File: src/rtl/serial_sub_pkg.sv
// Shared types and sizing helpers for the bit-serial subtractor.
package serial_sub_pkg;

  typedef enum logic [1:0] {
    IDLE  = 2'd0,
    SHIFT = 2'd1,
    DONE  = 2'd2
  } state_e;

  localparam int MIN_WIDTH = 2;
  localparam int MAX_WIDTH = 32;

  // Bit-counter width: enough to count 0..w-1; never narrower than one bit.
  function automatic int cnt_width(input int w);
    return (w < 2) ? 1 : $clog2(w);
  endfunction

endpackage

File: src/rtl/serial_subtractor_half_subtractor.sv
// Half-subtractor cell: difference and borrow-out of x - y.
// Purely combinational; two of these plus an OR form one full subtractor.
module half_subtractor (
  input  logic x,
  input  logic y,
  output logic d,
  output logic bo
);

  assign d  = x ^ y;
  assign bo = ~x & y;

endmodule

File: src/rtl/serial_subtractor.sv
// Bit-serial A-B, LSB first; result valid WIDTH cycles after accept.
// Holds diff/borrow while out_ready is low; in_ready high only when idle.
// SERIAL_SUB_ZERO_FLAG_EN adds a serially-built zero flag output.
module serial_subtractor
  import serial_sub_pkg::*;
#(
  parameter int WIDTH = 8
) (
  input  logic             clk,
  input  logic             rst_n,
  input  logic             in_valid,
  output logic             in_ready,
  input  logic [WIDTH-1:0] a,
  input  logic [WIDTH-1:0] b,
  output logic             out_valid,
  input  logic             out_ready,
  output logic [WIDTH-1:0] diff,
  output logic             borrow
`ifdef SERIAL_SUB_ZERO_FLAG_EN
  ,
  output logic             zero
`endif
);

  localparam int            CW   = cnt_width(WIDTH);
  localparam logic [CW-1:0] LAST = CW'(WIDTH - 1);

  state_e           state_q, state_d;
  logic [WIDTH-1:0] a_sr_q, a_sr_d;
  logic [WIDTH-1:0] b_sr_q, b_sr_d;
  logic [WIDTH-1:0] res_q, res_d;
  logic [CW-1:0]    cnt_q, cnt_d;
  logic             brw_q, brw_d;

  logic d1, bo1, d_bit, bo2, bout;

  // Full subtractor: (a - b) first, then subtract the incoming borrow.
  half_subtractor u_hs_ab (
    .x  (a_sr_q[0]),
    .y  (b_sr_q[0]),
    .d  (d1),
    .bo (bo1)
  );

  half_subtractor u_hs_bin (
    .x  (d1),
    .y  (brw_q),
    .d  (d_bit),
    .bo (bo2)
  );

  assign bout = bo1 | bo2;

  always_ff @(posedge clk or negedge rst_n) begin
    if (!rst_n) begin
      state_q <= IDLE;
      a_sr_q  <= '0;
      b_sr_q  <= '0;
      res_q   <= '0;
      cnt_q   <= '0;
      brw_q   <= 1'b0;
    end else begin
      state_q <= state_d;
      a_sr_q  <= a_sr_d;
      b_sr_q  <= b_sr_d;
      res_q   <= res_d;
      cnt_q   <= cnt_d;
      brw_q   <= brw_d;
    end
  end

  always_comb begin
    state_d   = state_q;
    a_sr_d    = a_sr_q;
    b_sr_d    = b_sr_q;
    res_d     = res_q;
    cnt_d     = cnt_q;
    brw_d     = brw_q;
    in_ready  = 1'b0;
    out_valid = 1'b0;

    unique case (state_q)
      IDLE: begin
        in_ready = 1'b1;
        if (in_valid) begin
          a_sr_d  = a;
          b_sr_d  = b;
          brw_d   = 1'b0;
          cnt_d   = '0;
          state_d = SHIFT;
        end
      end
      SHIFT: begin
        res_d  = {d_bit, res_q[WIDTH-1:1]};
        a_sr_d = {1'b0, a_sr_q[WIDTH-1:1]};
        b_sr_d = {1'b0, b_sr_q[WIDTH-1:1]};
        brw_d  = bout;
        cnt_d  = cnt_q + 1'b1;
        if (cnt_q == LAST) begin
          state_d = DONE;
        end
      end
      DONE: begin
        out_valid = 1'b1;
        if (out_ready) begin
          state_d = IDLE;
        end
      end
      default: begin
        state_d = IDLE;
      end
    endcase
  end

  // Registers only move in SHIFT, so these are stable for the whole DONE phase.
  assign diff   = res_q;
  assign borrow = brw_q;

`ifdef SERIAL_SUB_ZERO_FLAG_EN
  logic nz_q, nz_d;

  always_comb begin
    nz_d = nz_q;
    if (state_q == IDLE && in_valid) begin
      nz_d = 1'b0;
    end else if (state_q == SHIFT) begin
      nz_d = nz_q | d_bit;
    end
  end

  always_ff @(posedge clk or negedge rst_n) begin
    if (!rst_n) begin
      nz_q <= 1'b0;
    end else begin
      nz_q <= nz_d;
    end
  end

  assign zero = (state_q == DONE) & ~nz_q;
`endif

endmodule

File: config.mk
export PLATFORM = asap7
export DESIGN_NAME = serial_subtractor
export DESIGN_NICKNAME = d
export VERILOG_FILES = /design/src/rtl/serial_sub_pkg.sv /design/src/rtl/serial_subtractor_half_subtractor.sv /design/src/rtl/serial_subtractor.sv
export SDC_FILE = /design/constraint.sdc
export NUM_CORES = 1
export LEC_CHECK = 0
export ABC_AREA = 0
export BUFFER_PORTS_ARGS = -buffer_cell BUFx4_ASAP7_75t_R
export CAP_MARGIN = 20
export CORE_ASPECT_RATIO = 0.9
export CORE_MARGIN = 1
export CORE_UTILIZATION = 50
export CORNER = TC
export CTS_CLUSTER_DIAMETER = 15
export DETAILED_ROUTE_END_ITERATION = 6
export GPL_ROUTABILITY_DRIVEN = 0
export PLACE_DENSITY = 0.74
export SLEW_MARGIN = 20
export SYNTH_ARGS = -nofsm -noshare
export SYNTH_HDL_FRONTEND = slang
export SYNTH_SLANG_ARGS = --single-unit
File: constraint.sdc
# times in ps, capacitances in fF
create_clock -name clk -period 460 [get_ports clk]
set_input_delay 23 -clock clk [delete_from_list [all_inputs] [get_ports clk]]
set_output_delay 23 -clock clk [all_outputs]
set_load 1 [all_outputs]
* After elaboration in Yosys (flattened, before gate mapping)
Index checks and enable logic that the tools add are counted.
** Word-level totals
- Bits in registers :: 30
- Input bits :: 20
- Output and inout port bits :: 11
- Word-level logic and storage cells :: 38
** Cells by class
- Add/subtract/negate cells :: 1
- Equality and inequality tests :: 6
- Mux-type cells :: 14
- Bitwise gates (word level) :: 7
- Reduce and logical (&&, ||, !) cells :: 4
** Operators by type and width (number)
- case mux 8 bit (2 select lines) :: 2
- two-way mux 8 bit :: 2
- two-way mux 2 bit :: 3
- inequality test 2 bit, second input constant :: 3
- case mux 2 bit (3 select lines) :: 1
- case mux 3 bit (2 select lines) :: 1
- adder 3 x 1 -> 3 bit, second input constant :: 1
- equality test 3 bit, second input constant :: 1
- two-way mux 1 bit :: 3
- two-way mux 3 bit :: 1
- AND reduction 3 bit :: 1
- bitwise AND 1 bit :: 2
- equality test 2 x 1 -> 1 bit, second input constant :: 1
- equality test 2 bit, second input constant :: 1
- logical NOT 2 bit :: 1
- inverter 1 bit :: 2
- case mux 1 bit (2 select lines) :: 1
- AND reduction 2 bit :: 1
- nonzero test 2 bit :: 1
- XOR 1 bit :: 2
- OR 1 bit :: 1

* Depth between registers and ports, before layout
Gate-level depths: netlist (run 1).
- Word-level depth :: 5
- Depth in mapped cells :: 6
- Gate-level depth less buffers :: 4

* Modules after synthesis
A second synthesis (run 1) with hierarchy kept.
** Unflattened totals
- Cells, all modules :: 161
- Area, all modules :: 22.949 um^2
** Modules (own cells, without submodules)
- serial_subtractor :: instances 1, cells each 155, area an instance 22.337 um^2, seq. area each 11.372 um^2
- half_subtractor :: instances 2, cells each 3, area an instance 0.306 um^2, seq. area each 0.000 um^2

* Least setup slack after synthesis (run 1)
OpenSTA, ideal clock, no wires.
- Kind :: register -> register
- Start :: reg state_q[0]
- End :: reg b_sr_q[0]
- Setup time :: 24.0 ps
- Arrival time :: 189.7 ps
- Data required time :: 436.0 ps
- Path slack :: 246.3 ps
- Stages on the path, launching flop included :: 6
- Path buffers :: 2
- Period minus slack after synthesis :: 213.7 ps
- Cell sequence :: DFFASRHQNx1 -> BUFx6f -> BUFx2 -> OR3x1 -> OA211x2 -> AOI21x1
** Between the ends
- Word-level cells in the longest chain between the ends :: 3
- Elaborated cells on any way between the ends :: 6
- Those cells by class :: eq/ne: 2; mux: 1; reduce/logical: 3
** Ends and longest elaborated chain
- start, declared :: line serial_subtractor.sv:28 : state_e state_q, state_d;
- start signal, assigned :: line serial_subtractor.sv:63 : state_q <= state_d;
- equality test 2 x 1 -> 1 bit / logical NOT 2 bit (equally long branches) :: line serial_subtractor.sv:82 : unique case (state_q)
- nonzero test 2 bit (no line) / inequality test 2 bit (equally long branches)
- AND reduction 2 bit (no line)
- end signal, assigned :: line serial_subtractor.sv:65 : b_sr_q <= b_sr_d;
- end, declared :: line serial_subtractor.sv:30 : logic [WIDTH-1:0] b_sr_q, b_sr_d;
Several ways; a longest one is shown, not always the timed one.
A chain may end at the register's enable or synchronous reset.

* Final worst setup path (run 1)
- Start :: reg state_q[1]
- End :: reg cnt_q[2]
** Between the ends
- Word-level cells in the longest chain between the ends :: 3
- Elaborated cells on any way between the ends :: 6
- Those cells by class :: eq/ne: 2; mux: 1; reduce/logical: 3
** Ends and longest elaborated chain
- equality test 2 x 1 -> 1 bit / logical NOT 2 bit (equally long branches) :: line serial_subtractor.sv:82
- nonzero test 2 bit (no line) / inequality test 2 bit (equally long branches)
- AND reduction 2 bit (no line)
- end signal, assigned :: line serial_subtractor.sv:67 : cnt_q <= cnt_d;
- end, declared :: line serial_subtractor.sv:32 : logic [CW-1:0] cnt_q, cnt_d;
Several ways; a longest one is shown, not always the timed one.

==> results of run 1 <==
[flip-flops by register name, indices dropped and copies added, names as in the netlist]
signal / count
a_sr_q: 8
borrow: 1
diff: 8
b_sr_q: 8
cnt_q: 3
state_q: 2
[power by group through the flow]
stage | clock network (W) | registers, W | logic [W]
global route | 0.0000579 | 0.000167 | 0.000226
floorplan | 0 | 0.000156 | 0.000200
global placement | 0 | 0.000166 | 0.000211
finish | 0.0000551 | 0.000164 | 0.000215
detailed placement | 0 | 0.000167 | 0.000215
CTS | 0.0000559 | 0.000165 | 0.000216
[area by class of cell]
class / instances / share of cell area, %
Sequential cell: 30 / 40.2
Timing Repair Buffer: 34 / 11.9
Inverter: 32 / 5.20
Multi-Input combinational cell: 82 / 30.4
Tap cell: 46 / 4.74
Tie cell: 30 / 4.64
Clock buffer: 8 / 2.89
[layout by cell type (no fill, tap or decap), types with 2 or more instances in the layout]
cell,count
BUFx4,30
NAND2x1,2
AO21x1,4
OA211x2,14
DFFASRHQNx1,30
AND2x2,4
AO22x1,6
INVx1,30
AOI21x1,14
OR3x1,23
BUFx2,9
TIEHIx1,30
OA21x2,9
AND3x1,3
[kinds of logic after synthesis]
| group | after synthesis | share of synthesized area (%) |
|---|---|---|
| buf+inv | 43 | 11.6 |
| flops | 30 | 50.2 |
| compound gates | 49 | 24.8 |
| other cells | 1 | 0.193 |
| fa+ha+maj | 1 | 0.901 |
| simple gates | 32 | 12.4 |
[metrics by stage]
| stage | std cells | hold slack [ps] | area, um2 |
|---|---|---|---|
| after CTS | 262 | 13.8 | 28.3 |
| final | 262 | 15.7 | 28.3 |
| after floorplan | 185 | 1.84 | 23.9 |
| after global placement | 251 | 39.2 | 27.3 |
| after detailed placement | 251 | 40.0 | 27.3 |
| after global routing | 262 | 12.0 | 28.3 |
[worst reg2reg max path, delay by kind of cell, from the launching register on]
| kind | cells | stage delay (ps) |
|---|---|---|
| AO/OA/AOI/OAI | 2 | 105 |
| flip-flops | 1 | 94 |
| AND/OR/NAND/NOR | 1 | 48 |
| buffers and inverters | 1 | 45 |
[final timing paths]
path / startpoint / to / slack (ps) / cells past startpoint
max in group asynchronous: rst_n / a_sr_q[0] / 401 / 3
min: a[2] / a_sr_q[2] / 16 / 4
min reg2reg: a_sr_q[1] / a_sr_q[1] / 56 / 1
max reg2reg: state_q[1] / cnt_q[2] / 149 / 4
max: state_q[1] / cnt_q[2] / 149 / 4
min in group asynchronous: rst_n / b_sr_q[7] / 27 / 3
[per-layer routing]
layer	track usage, %	wire length, um
M7	0	0
M5	3.44	27
M6	0	0
M3	14.4	213
M2	15.7	153
M4	3.12	31
[repair_timing]
action / CTS / global route
hold endpoints to repair: 31 / 0
setup buffers: 0 / 0
hold buffers: 3 / 0
==> results.toml, run 1 <==
[clocking]
cts.reportedPaths.clkPinSlew_ps = 29
cts.root.buffer_cell = "BUFx2"
cts_buffers = 5
clkLatencyLatePin_ps = 50
cts_tree = "built"
cts_sinks = 30
cts_buffer_depth = 2
cts_resized = 0
h-tree-depth = 2

[sta]
max-slew-margin-rel_pct = 47.4
finClkSkew_ps = 4.40
worst_pin_slew_ps = 168
final_max_slew_viol_count = 0
period_needed_ps = 311
setup_tns_ps = 0
hold_viol = 0
fin_ws_ps = 149
grt_setup_unrepaired = "false"
min_period_over_period_pct = 67.6
setup_viol = 0
max_freq_mhz = 3220

[synth]
synth_commonest_cells = "30 x DFFASRHQNx1, 30 x INVx1, 23 x OR3x1"
synthCells = 156
ys_warn_count = 1
synth_seq_area_share_pct = 50.2
yosysTopAreaCell = "DFFASRHQNx1"
synth_seq_cells = 30
synth_ff_type = "DFFASRHQNx1"
avgSynthCellArea_um2 = 0.145
yosysUniqueCellTypes = 20
ys_top_cells_by_area = "DFFASRHQNx1 50%, OR3x1 8.9%, AOI21x1 7.2%, OA211x2 7.2%, INVx1 5.8%"
syn_area_um2 = 22.7
postSynth.asyncResetShare_pct = 100
yosys.area.top_type_share_pct = 50.2

[worst_setup_path]
worstSetupPathType = "reg -> reg"
endpoint_kind = "flop"
worstPathBufferInverterCount = 1
cp_slowest_stage_delay_ps = 94
cp_slowest_cell = "DFFASRHQNx1"
cp_max_fo = 25
required_ps = 490
startpoint_type = "flop"
crit_chain = "INVx3, AO21x1, OR3x1, AOI22x1"
worstPathArrival_ps = 341
cp_top_family = "compound AO/OA/AOI/OAI gates"

[status]
status = "completed"

[global_route]
grt_max_degree = 31
overflow = 0
grtUsageTotal_pct = 7.41
grt_first_pass_wirelength_um = 688
grt_pass1_vias = 1564

[route]
first_pass_iters = 2
antenna_left = 0
wire_per_inst_um = 1.62
drt-initial-drc-count = 14
drcViolationCount = 0
vias = 1556
vias_per_cell = 5.94
routed_wl_um = 425

[floorplanning]
chipWidth_um = 9.10
die_height_um = 8.39
rows = 23
start_util_pct = 52.0
die_area_um2 = 76.3
ios = 31
core_area_um2 = 43.6

[power]
switching_share_pct = 37.2
p_int_w = 0.000273
peakVddDrop_mv = 4.20
leakage_nw = 18.1
power.total_w = 0.000435
p_clk_share_pct = 12.7
comb_power_share_pct = 49.5
p_sw_w = 0.000162
power_frac_seq_pct = 37.8
p_per_area_nw_per_um2 = 15400

[finish]
multiInputGateArea_um2 = 8.62
fillers = 243
area_growth_pct = 24.9
seqCellArea_um2 = 11.4
drive_gt1_share_pct = 32.9
fin_nets = 236
antenna_cells = 0
post-route-util_pct = 64.9

[placed_design]
dp_hpwl_um = 303
pre_cts_slack_ps = 150
io_buffer_count = 30

[job]
cap_violations = 0

[hold_path]
hold_path.class = "in -> reg"
Power figures use the tool's default switching activity.
==> inputs of run 2 (changes only) <==
--- a/config.mk
+++ b/config.mk
@@ -15,7 +15,7 @@
 export CTS_CLUSTER_DIAMETER = 15
 export DETAILED_ROUTE_END_ITERATION = 6
 export GPL_ROUTABILITY_DRIVEN = 0
-export PLACE_DENSITY = 0.74
+export PLACE_DENSITY = 0.77
 export SLEW_MARGIN = 20
 export SYNTH_ARGS = -nofsm -noshare
 export SYNTH_HDL_FRONTEND = slang
==> constraint.sdc (replaced) <==
# times in ps, capacitances in fF
create_clock -name clk -period 270 [get_ports clk]
set_input_delay 13.5 -clock clk [delete_from_list [all_inputs] [get_ports clk]]
set_output_delay 13.5 -clock clk [all_outputs]
set_load 1 [all_outputs]
==> results.toml, run 2 (synthesis gave the netlist of run 1 again) <==
[sta]
worst_pin_slew_ps = 130
final_max_slew_viol_count = 0
min_period_over_period_pct = 88.3
grt_setup_unrepaired = "false"
hold_viol = 0
finClkSkew_ps = 3.99
max-slew-margin-rel_pct = 59.5
setup_viol = 0
period_needed_ps = 238
hold_ws_ps = 7.12
max_freq_mhz = 4200
setup_tns_ps = 0

[worst_setup_path]
crit_chain = "BUFx3, AND2x2, BUFx4"
cp_slowest_stage_delay_ps = 80
rr_worst_depth = 4
cp_max_fo = 14
cp_slowest_cell = "DFFASRHQNx1"
worstPathArrival_ps = 225
startpoint_type = "flop"
worstSetupPathType = "reg -> out"
reg2reg_from = "state_q[1]"
r2r-end = "a_sr_q[5]"
required_ps = 257
endpoint_kind = "output pin"
regToRegSetupSlack_ps = 35

[floorplanning]
core_area_um2 = 43.6
die_height_um = 8.39
chipWidth_um = 9.10
start_util_pct = 52.0
ios = 31
rows = 23
die_area_um2 = 76.3

[power]
p_int_w = 0.000455
peakVddDrop_mv = 7.68
p_clk_share_pct = 9.9
power_frac_seq_pct = 37.1
leakage_nw = 18.2
p_per_area_nw_per_um2 = 25700
p_sw_w = 0.000273
switching_share_pct = 37.5
comb_power_share_pct = 53.1

[route]
routed_wl_um = 406
dr_wl_m4_um = 48
antenna_left = 0
wl_m3_um = 193
drcViolationCount = 0
first_pass_iters = 3
wire_per_inst_um = 1.54
routedLengthm2_um = 143
vias = 1679
drt-initial-drc-count = 61
vias_per_cell = 6.38

[status]
status = "completed"

[finish]
post-route-util_pct = 65.0
area_growth_pct = 25.1
fin_cells = 263
drive_gt1_share_pct = 33.2
antenna_cells = 0
fin_nets = 239
final_cell_mix = "30 x INVx1, 30 x DFFASRHQNx1, 30 x TIEHIx1, 30 x BUFx4, 23 x OR3x1"

[clocking]
clkLatencyLatePin_ps = 49
cts_sinks = 30
cts_buffers = 5
cts_tree = "built"
cts_setup_buffers = 0
h-tree-depth = 2
cts.root.buffer_cell = "BUFx2"
cts.reportedPaths.clkPinSlew_ps = 27
cts_buffer_depth = 2

[hold_path]
holdPathEnd = "a_sr_q[7]"
holdCritStartpoint = "a[7]"
hold_path.class = "in -> reg"
hold_depth = 3

[global_route]
grt_first_pass_wirelength_um = 651
grtUsageTotal_pct = 7.10
grt_max_degree = 31
grt_pass1_vias = 1492
overflow = 0

[placed_design]
dp_hpwl_um = 286
dp_cells = 254
io_buffer_count = 30

[job]
cap_violations = 0
run 2: how the worst max path moves through the flow:
stage	start	end
after floorplan	state_q[0]	b_sr_q[0]
after global placement	state_q[1]	a_sr_q[5]
after detailed placement	state_q[1]	a_sr_q[5]
after CTS	state_q[0]	out_valid
after global routing	state_q[0]	out_valid
final	state_q[0]	out_valid
run 2: worst max-delay path: cells and delay by family, from the launching register on:
family	cells	cell delay, ps
DFF	1	80
buffers and inverters	2	66
and+or+nand+nor	1	29
run 2: power groups by stage:
stage                     sequential (W)  combinational (W)  clock [W]
after floorplan                 0.000266           0.000341          0
after global placement          0.000274           0.000379          0
after detailed placement        0.000274           0.000386          0
after CTS                       0.000270           0.000387  0.0000732
after global routing            0.000273           0.000404  0.0000769
final                           0.000270           0.000386  0.0000718
run 2: stage by stage:
stage	total power, W	area, um2	setup slack [ps]
4_1_cts	0.000731	28.3	30.4
5_1_grt	0.000754	28.3	23.4
3_5_place_dp	0.000660	27.6	34.0
6_report	0.000728	28.3	31.6
3_3_place_gp	0.000653	27.6	36.4
2_1_floorplan	0.000606	23.9	56.3
run 2: cell type report:
cell class                      instances  area, um2
Clock buffer                            6      0.539
Fill cell                             253       15.3
Inverter                               32       1.47
Multi-Input combinational cell         82       8.62
Sequential cell                        30       11.4
Tap cell                               46       1.34
Tie cell                               30       1.31
Timing Repair Buffer                   37       3.69
run 2: timing repair:
action | in CTS | in global routing
hold buffers | 3 | 0
hold endpoints to repair | 31 | 0
gates resized for setup | 0 | 0
run 2: metal layers:
metal | share of wire [%] | track usage [%] | vias to the layer above
M1 | - | - | 610
M2 | 35 | 15.6 | 919
M3 | 48 | 13.2 | 124
M4 | 12 | 3.28 | 26
M5 | 5.2 | 3.20 | 0
M6 | 0 | 0 | 0
M7 | 0 | 0 | -
==> inputs of run 3 (changes only) <==
--- a/config.mk
+++ b/config.mk
@@ -9,13 +9,12 @@
 export BUFFER_PORTS_ARGS = -buffer_cell BUFx4_ASAP7_75t_R
 export CAP_MARGIN = 20
 export CORE_ASPECT_RATIO = 0.9
-export CORE_MARGIN = 1
-export CORE_UTILIZATION = 50
+export CORE_MARGIN = 0.75
+export CORE_UTILIZATION = 40
 export CORNER = TC
 export CTS_CLUSTER_DIAMETER = 15
 export DETAILED_ROUTE_END_ITERATION = 6
 export GPL_ROUTABILITY_DRIVEN = 0
-export PLACE_DENSITY = 0.77
 export SLEW_MARGIN = 20
 export SYNTH_ARGS = -nofsm -noshare
 export SYNTH_HDL_FRONTEND = slang
==> results.toml, run 3 (synthesis gave the netlist of run 1 again) <==
[placed_design]
io_buffer_count = 30
dp_hpwl_um = 291
dp_cells = 260

[finish]
drive_gt1_share_pct = 33.8
area_growth_pct = 26.5
final_cell_mix = "30 x INVx1, 30 x DFFASRHQNx1, 30 x TIEHIx1, 30 x BUFx4, 23 x OR3x1"
fin_nets = 239
fin_cells = 271
post-route-util_pct = 51.8
antenna_cells = 0

[floorplanning]
chipWidth_um = 9.43
rows = 26
ios = 31
die_area_um2 = 81.5
die_height_um = 8.64
core_area_um2 = 55.3
start_util_pct = 40.9

[worst_setup_path]
cp_slowest_stage_delay_ps = 91
regToRegSetupSlack_ps = 28
cp_slowest_cell = "DFFASRHQNx1"
required_ps = 257
r2r-end = "a_sr_q[6]"
reg2reg_from = "state_q[0]"
crit_chain = "BUFx3, AND2x2, BUFx4"
endpoint_kind = "output pin"
worstPathArrival_ps = 230
cp_max_fo = 8
worstSetupPathType = "reg -> out"
startpoint_type = "flop"
rr_worst_depth = 4

[clocking]
h-tree-depth = 2
cts_tree = "built"
cts_buffers = 5
cts_setup_buffers = 0
cts.reportedPaths.clkPinSlew_ps = 32
clkLatencyLatePin_ps = 52
cts_buffer_depth = 2
cts.root.buffer_cell = "BUFx2"
cts_sinks = 30

[global_route]
use_m3_pct = 12.8
grt_busiest_layer = "M2"
grt_use_m4_pct = 2.69
grt_max_degree = 31
m2_usage_pct = 15.2
overflow = 0
grt_pass1_vias = 1588
grtUsageTotal_pct = 6.85
grt_first_pass_wirelength_um = 705

[sta]
grt_setup_unrepaired = "false"
max_freq_mhz = 4100
setup_tns_ps = 0
hold_viol = 0
setup_viol = 0
max-slew-margin-rel_pct = 59.3
finClkSkew_ps = 5.54
final_max_slew_viol_count = 0
worst_pin_slew_ps = 130
hold_ws_ps = 3.50
min_period_over_period_pct = 90.2
period_needed_ps = 244

[power]
p_sw_w = 0.000280
p_per_area_nw_per_um2 = 25700
leakage_nw = 18.3
switching_share_pct = 37.9
power_frac_seq_pct = 36.8
p_int_w = 0.000458
peakVddDrop_mv = 4.72
comb_power_share_pct = 52.1
p_clk_share_pct = 11.1

[route]
routed_wl_um = 413
vias = 1585
antenna_left = 0
drcViolationCount = 0
drt-initial-drc-count = 35
wire_per_inst_um = 1.52
first_pass_iters = 3
vias_per_cell = 5.85

[hold_path]
hold_depth = 3
holdPathEnd = "a_sr_q[7]"
hold_path.class = "in -> reg"
holdCritStartpoint = "a[7]"

[status]
status = "completed"

[job]
cap_violations = 0
-- run 3: cell types whose count changed in the layout (fill, tap and decap cells not counted), sizes merged --
cell,delta
INV,+2
-- run 3: final cells by class --
class / instances / area (um2)
clock buffers: 6 / 0.539
clock inverters: 2 / 0.146
fillers: 304 / 26.7
inverters: 32 / 1.47
multi-input cells: 82 / 8.62
flip-flops and latches: 30 / 11.4
well taps: 52 / 1.52
tie cells: 30 / 1.31
repair buffers: 37 / 3.69
-- run 3: worst max-delay path by stage --
stage	startpoint	slack, ps	depth (start not counted)	to
4_1_cts	state_q[0]	25	3	in_ready
6_report	state_q[0]	26	3	in_ready
3_3_place_gp	state_q[0]	34	4	a_sr_q[3]
5_1_grt	state_q[0]	16	4	a_sr_q[4]
2_1_floorplan	state_q[0]	56	5	b_sr_q[0]
3_5_place_dp	state_q[0]	29	4	a_sr_q[3]
-- run 3: power groups by stage --
stage	clock (W)	combinational (W)	sequential, W
after floorplan	0	0.000341	0.000266
final	0.0000821	0.000384	0.000272
after detailed placement	0	0.000385	0.000276
after CTS	0.0000832	0.000387	0.000272
after global placement	0	0.000382	0.000275
after global routing	0.0000881	0.000408	0.000277
-- run 3: what timing repair did --
action,4_1_cts,5_1_grt
endpoints found under the hold margin,31,0
resized for setup,0,0
hold buffers,3,0
-- run 3: worst max-delay path: cells and delay by family (launching register included) --
kind	cells	cell delay, ps
and+or+nand+nor	1	24
buffers and inverters	2	63
DFF	1	91
-- run 3: stage by stage --
stage	area, um2	worst slack, ps	total power (W)
2_1_floorplan	23.9	56.3	0.000606
3_3_place_gp	27.8	33.6	0.000658
3_5_place_dp	27.8	29.2	0.000662
4_1_cts	28.7	25.1	0.000742
5_1_grt	28.7	15.9	0.000773
6_report	28.7	26.3	0.000738
-- run 3: layer usage --
layer,wire length (um),up-vias
M7,0,-
M6,0,0
M5,20,0
M4,28,26
M3,198,64
M2,165,883
M1,-,612
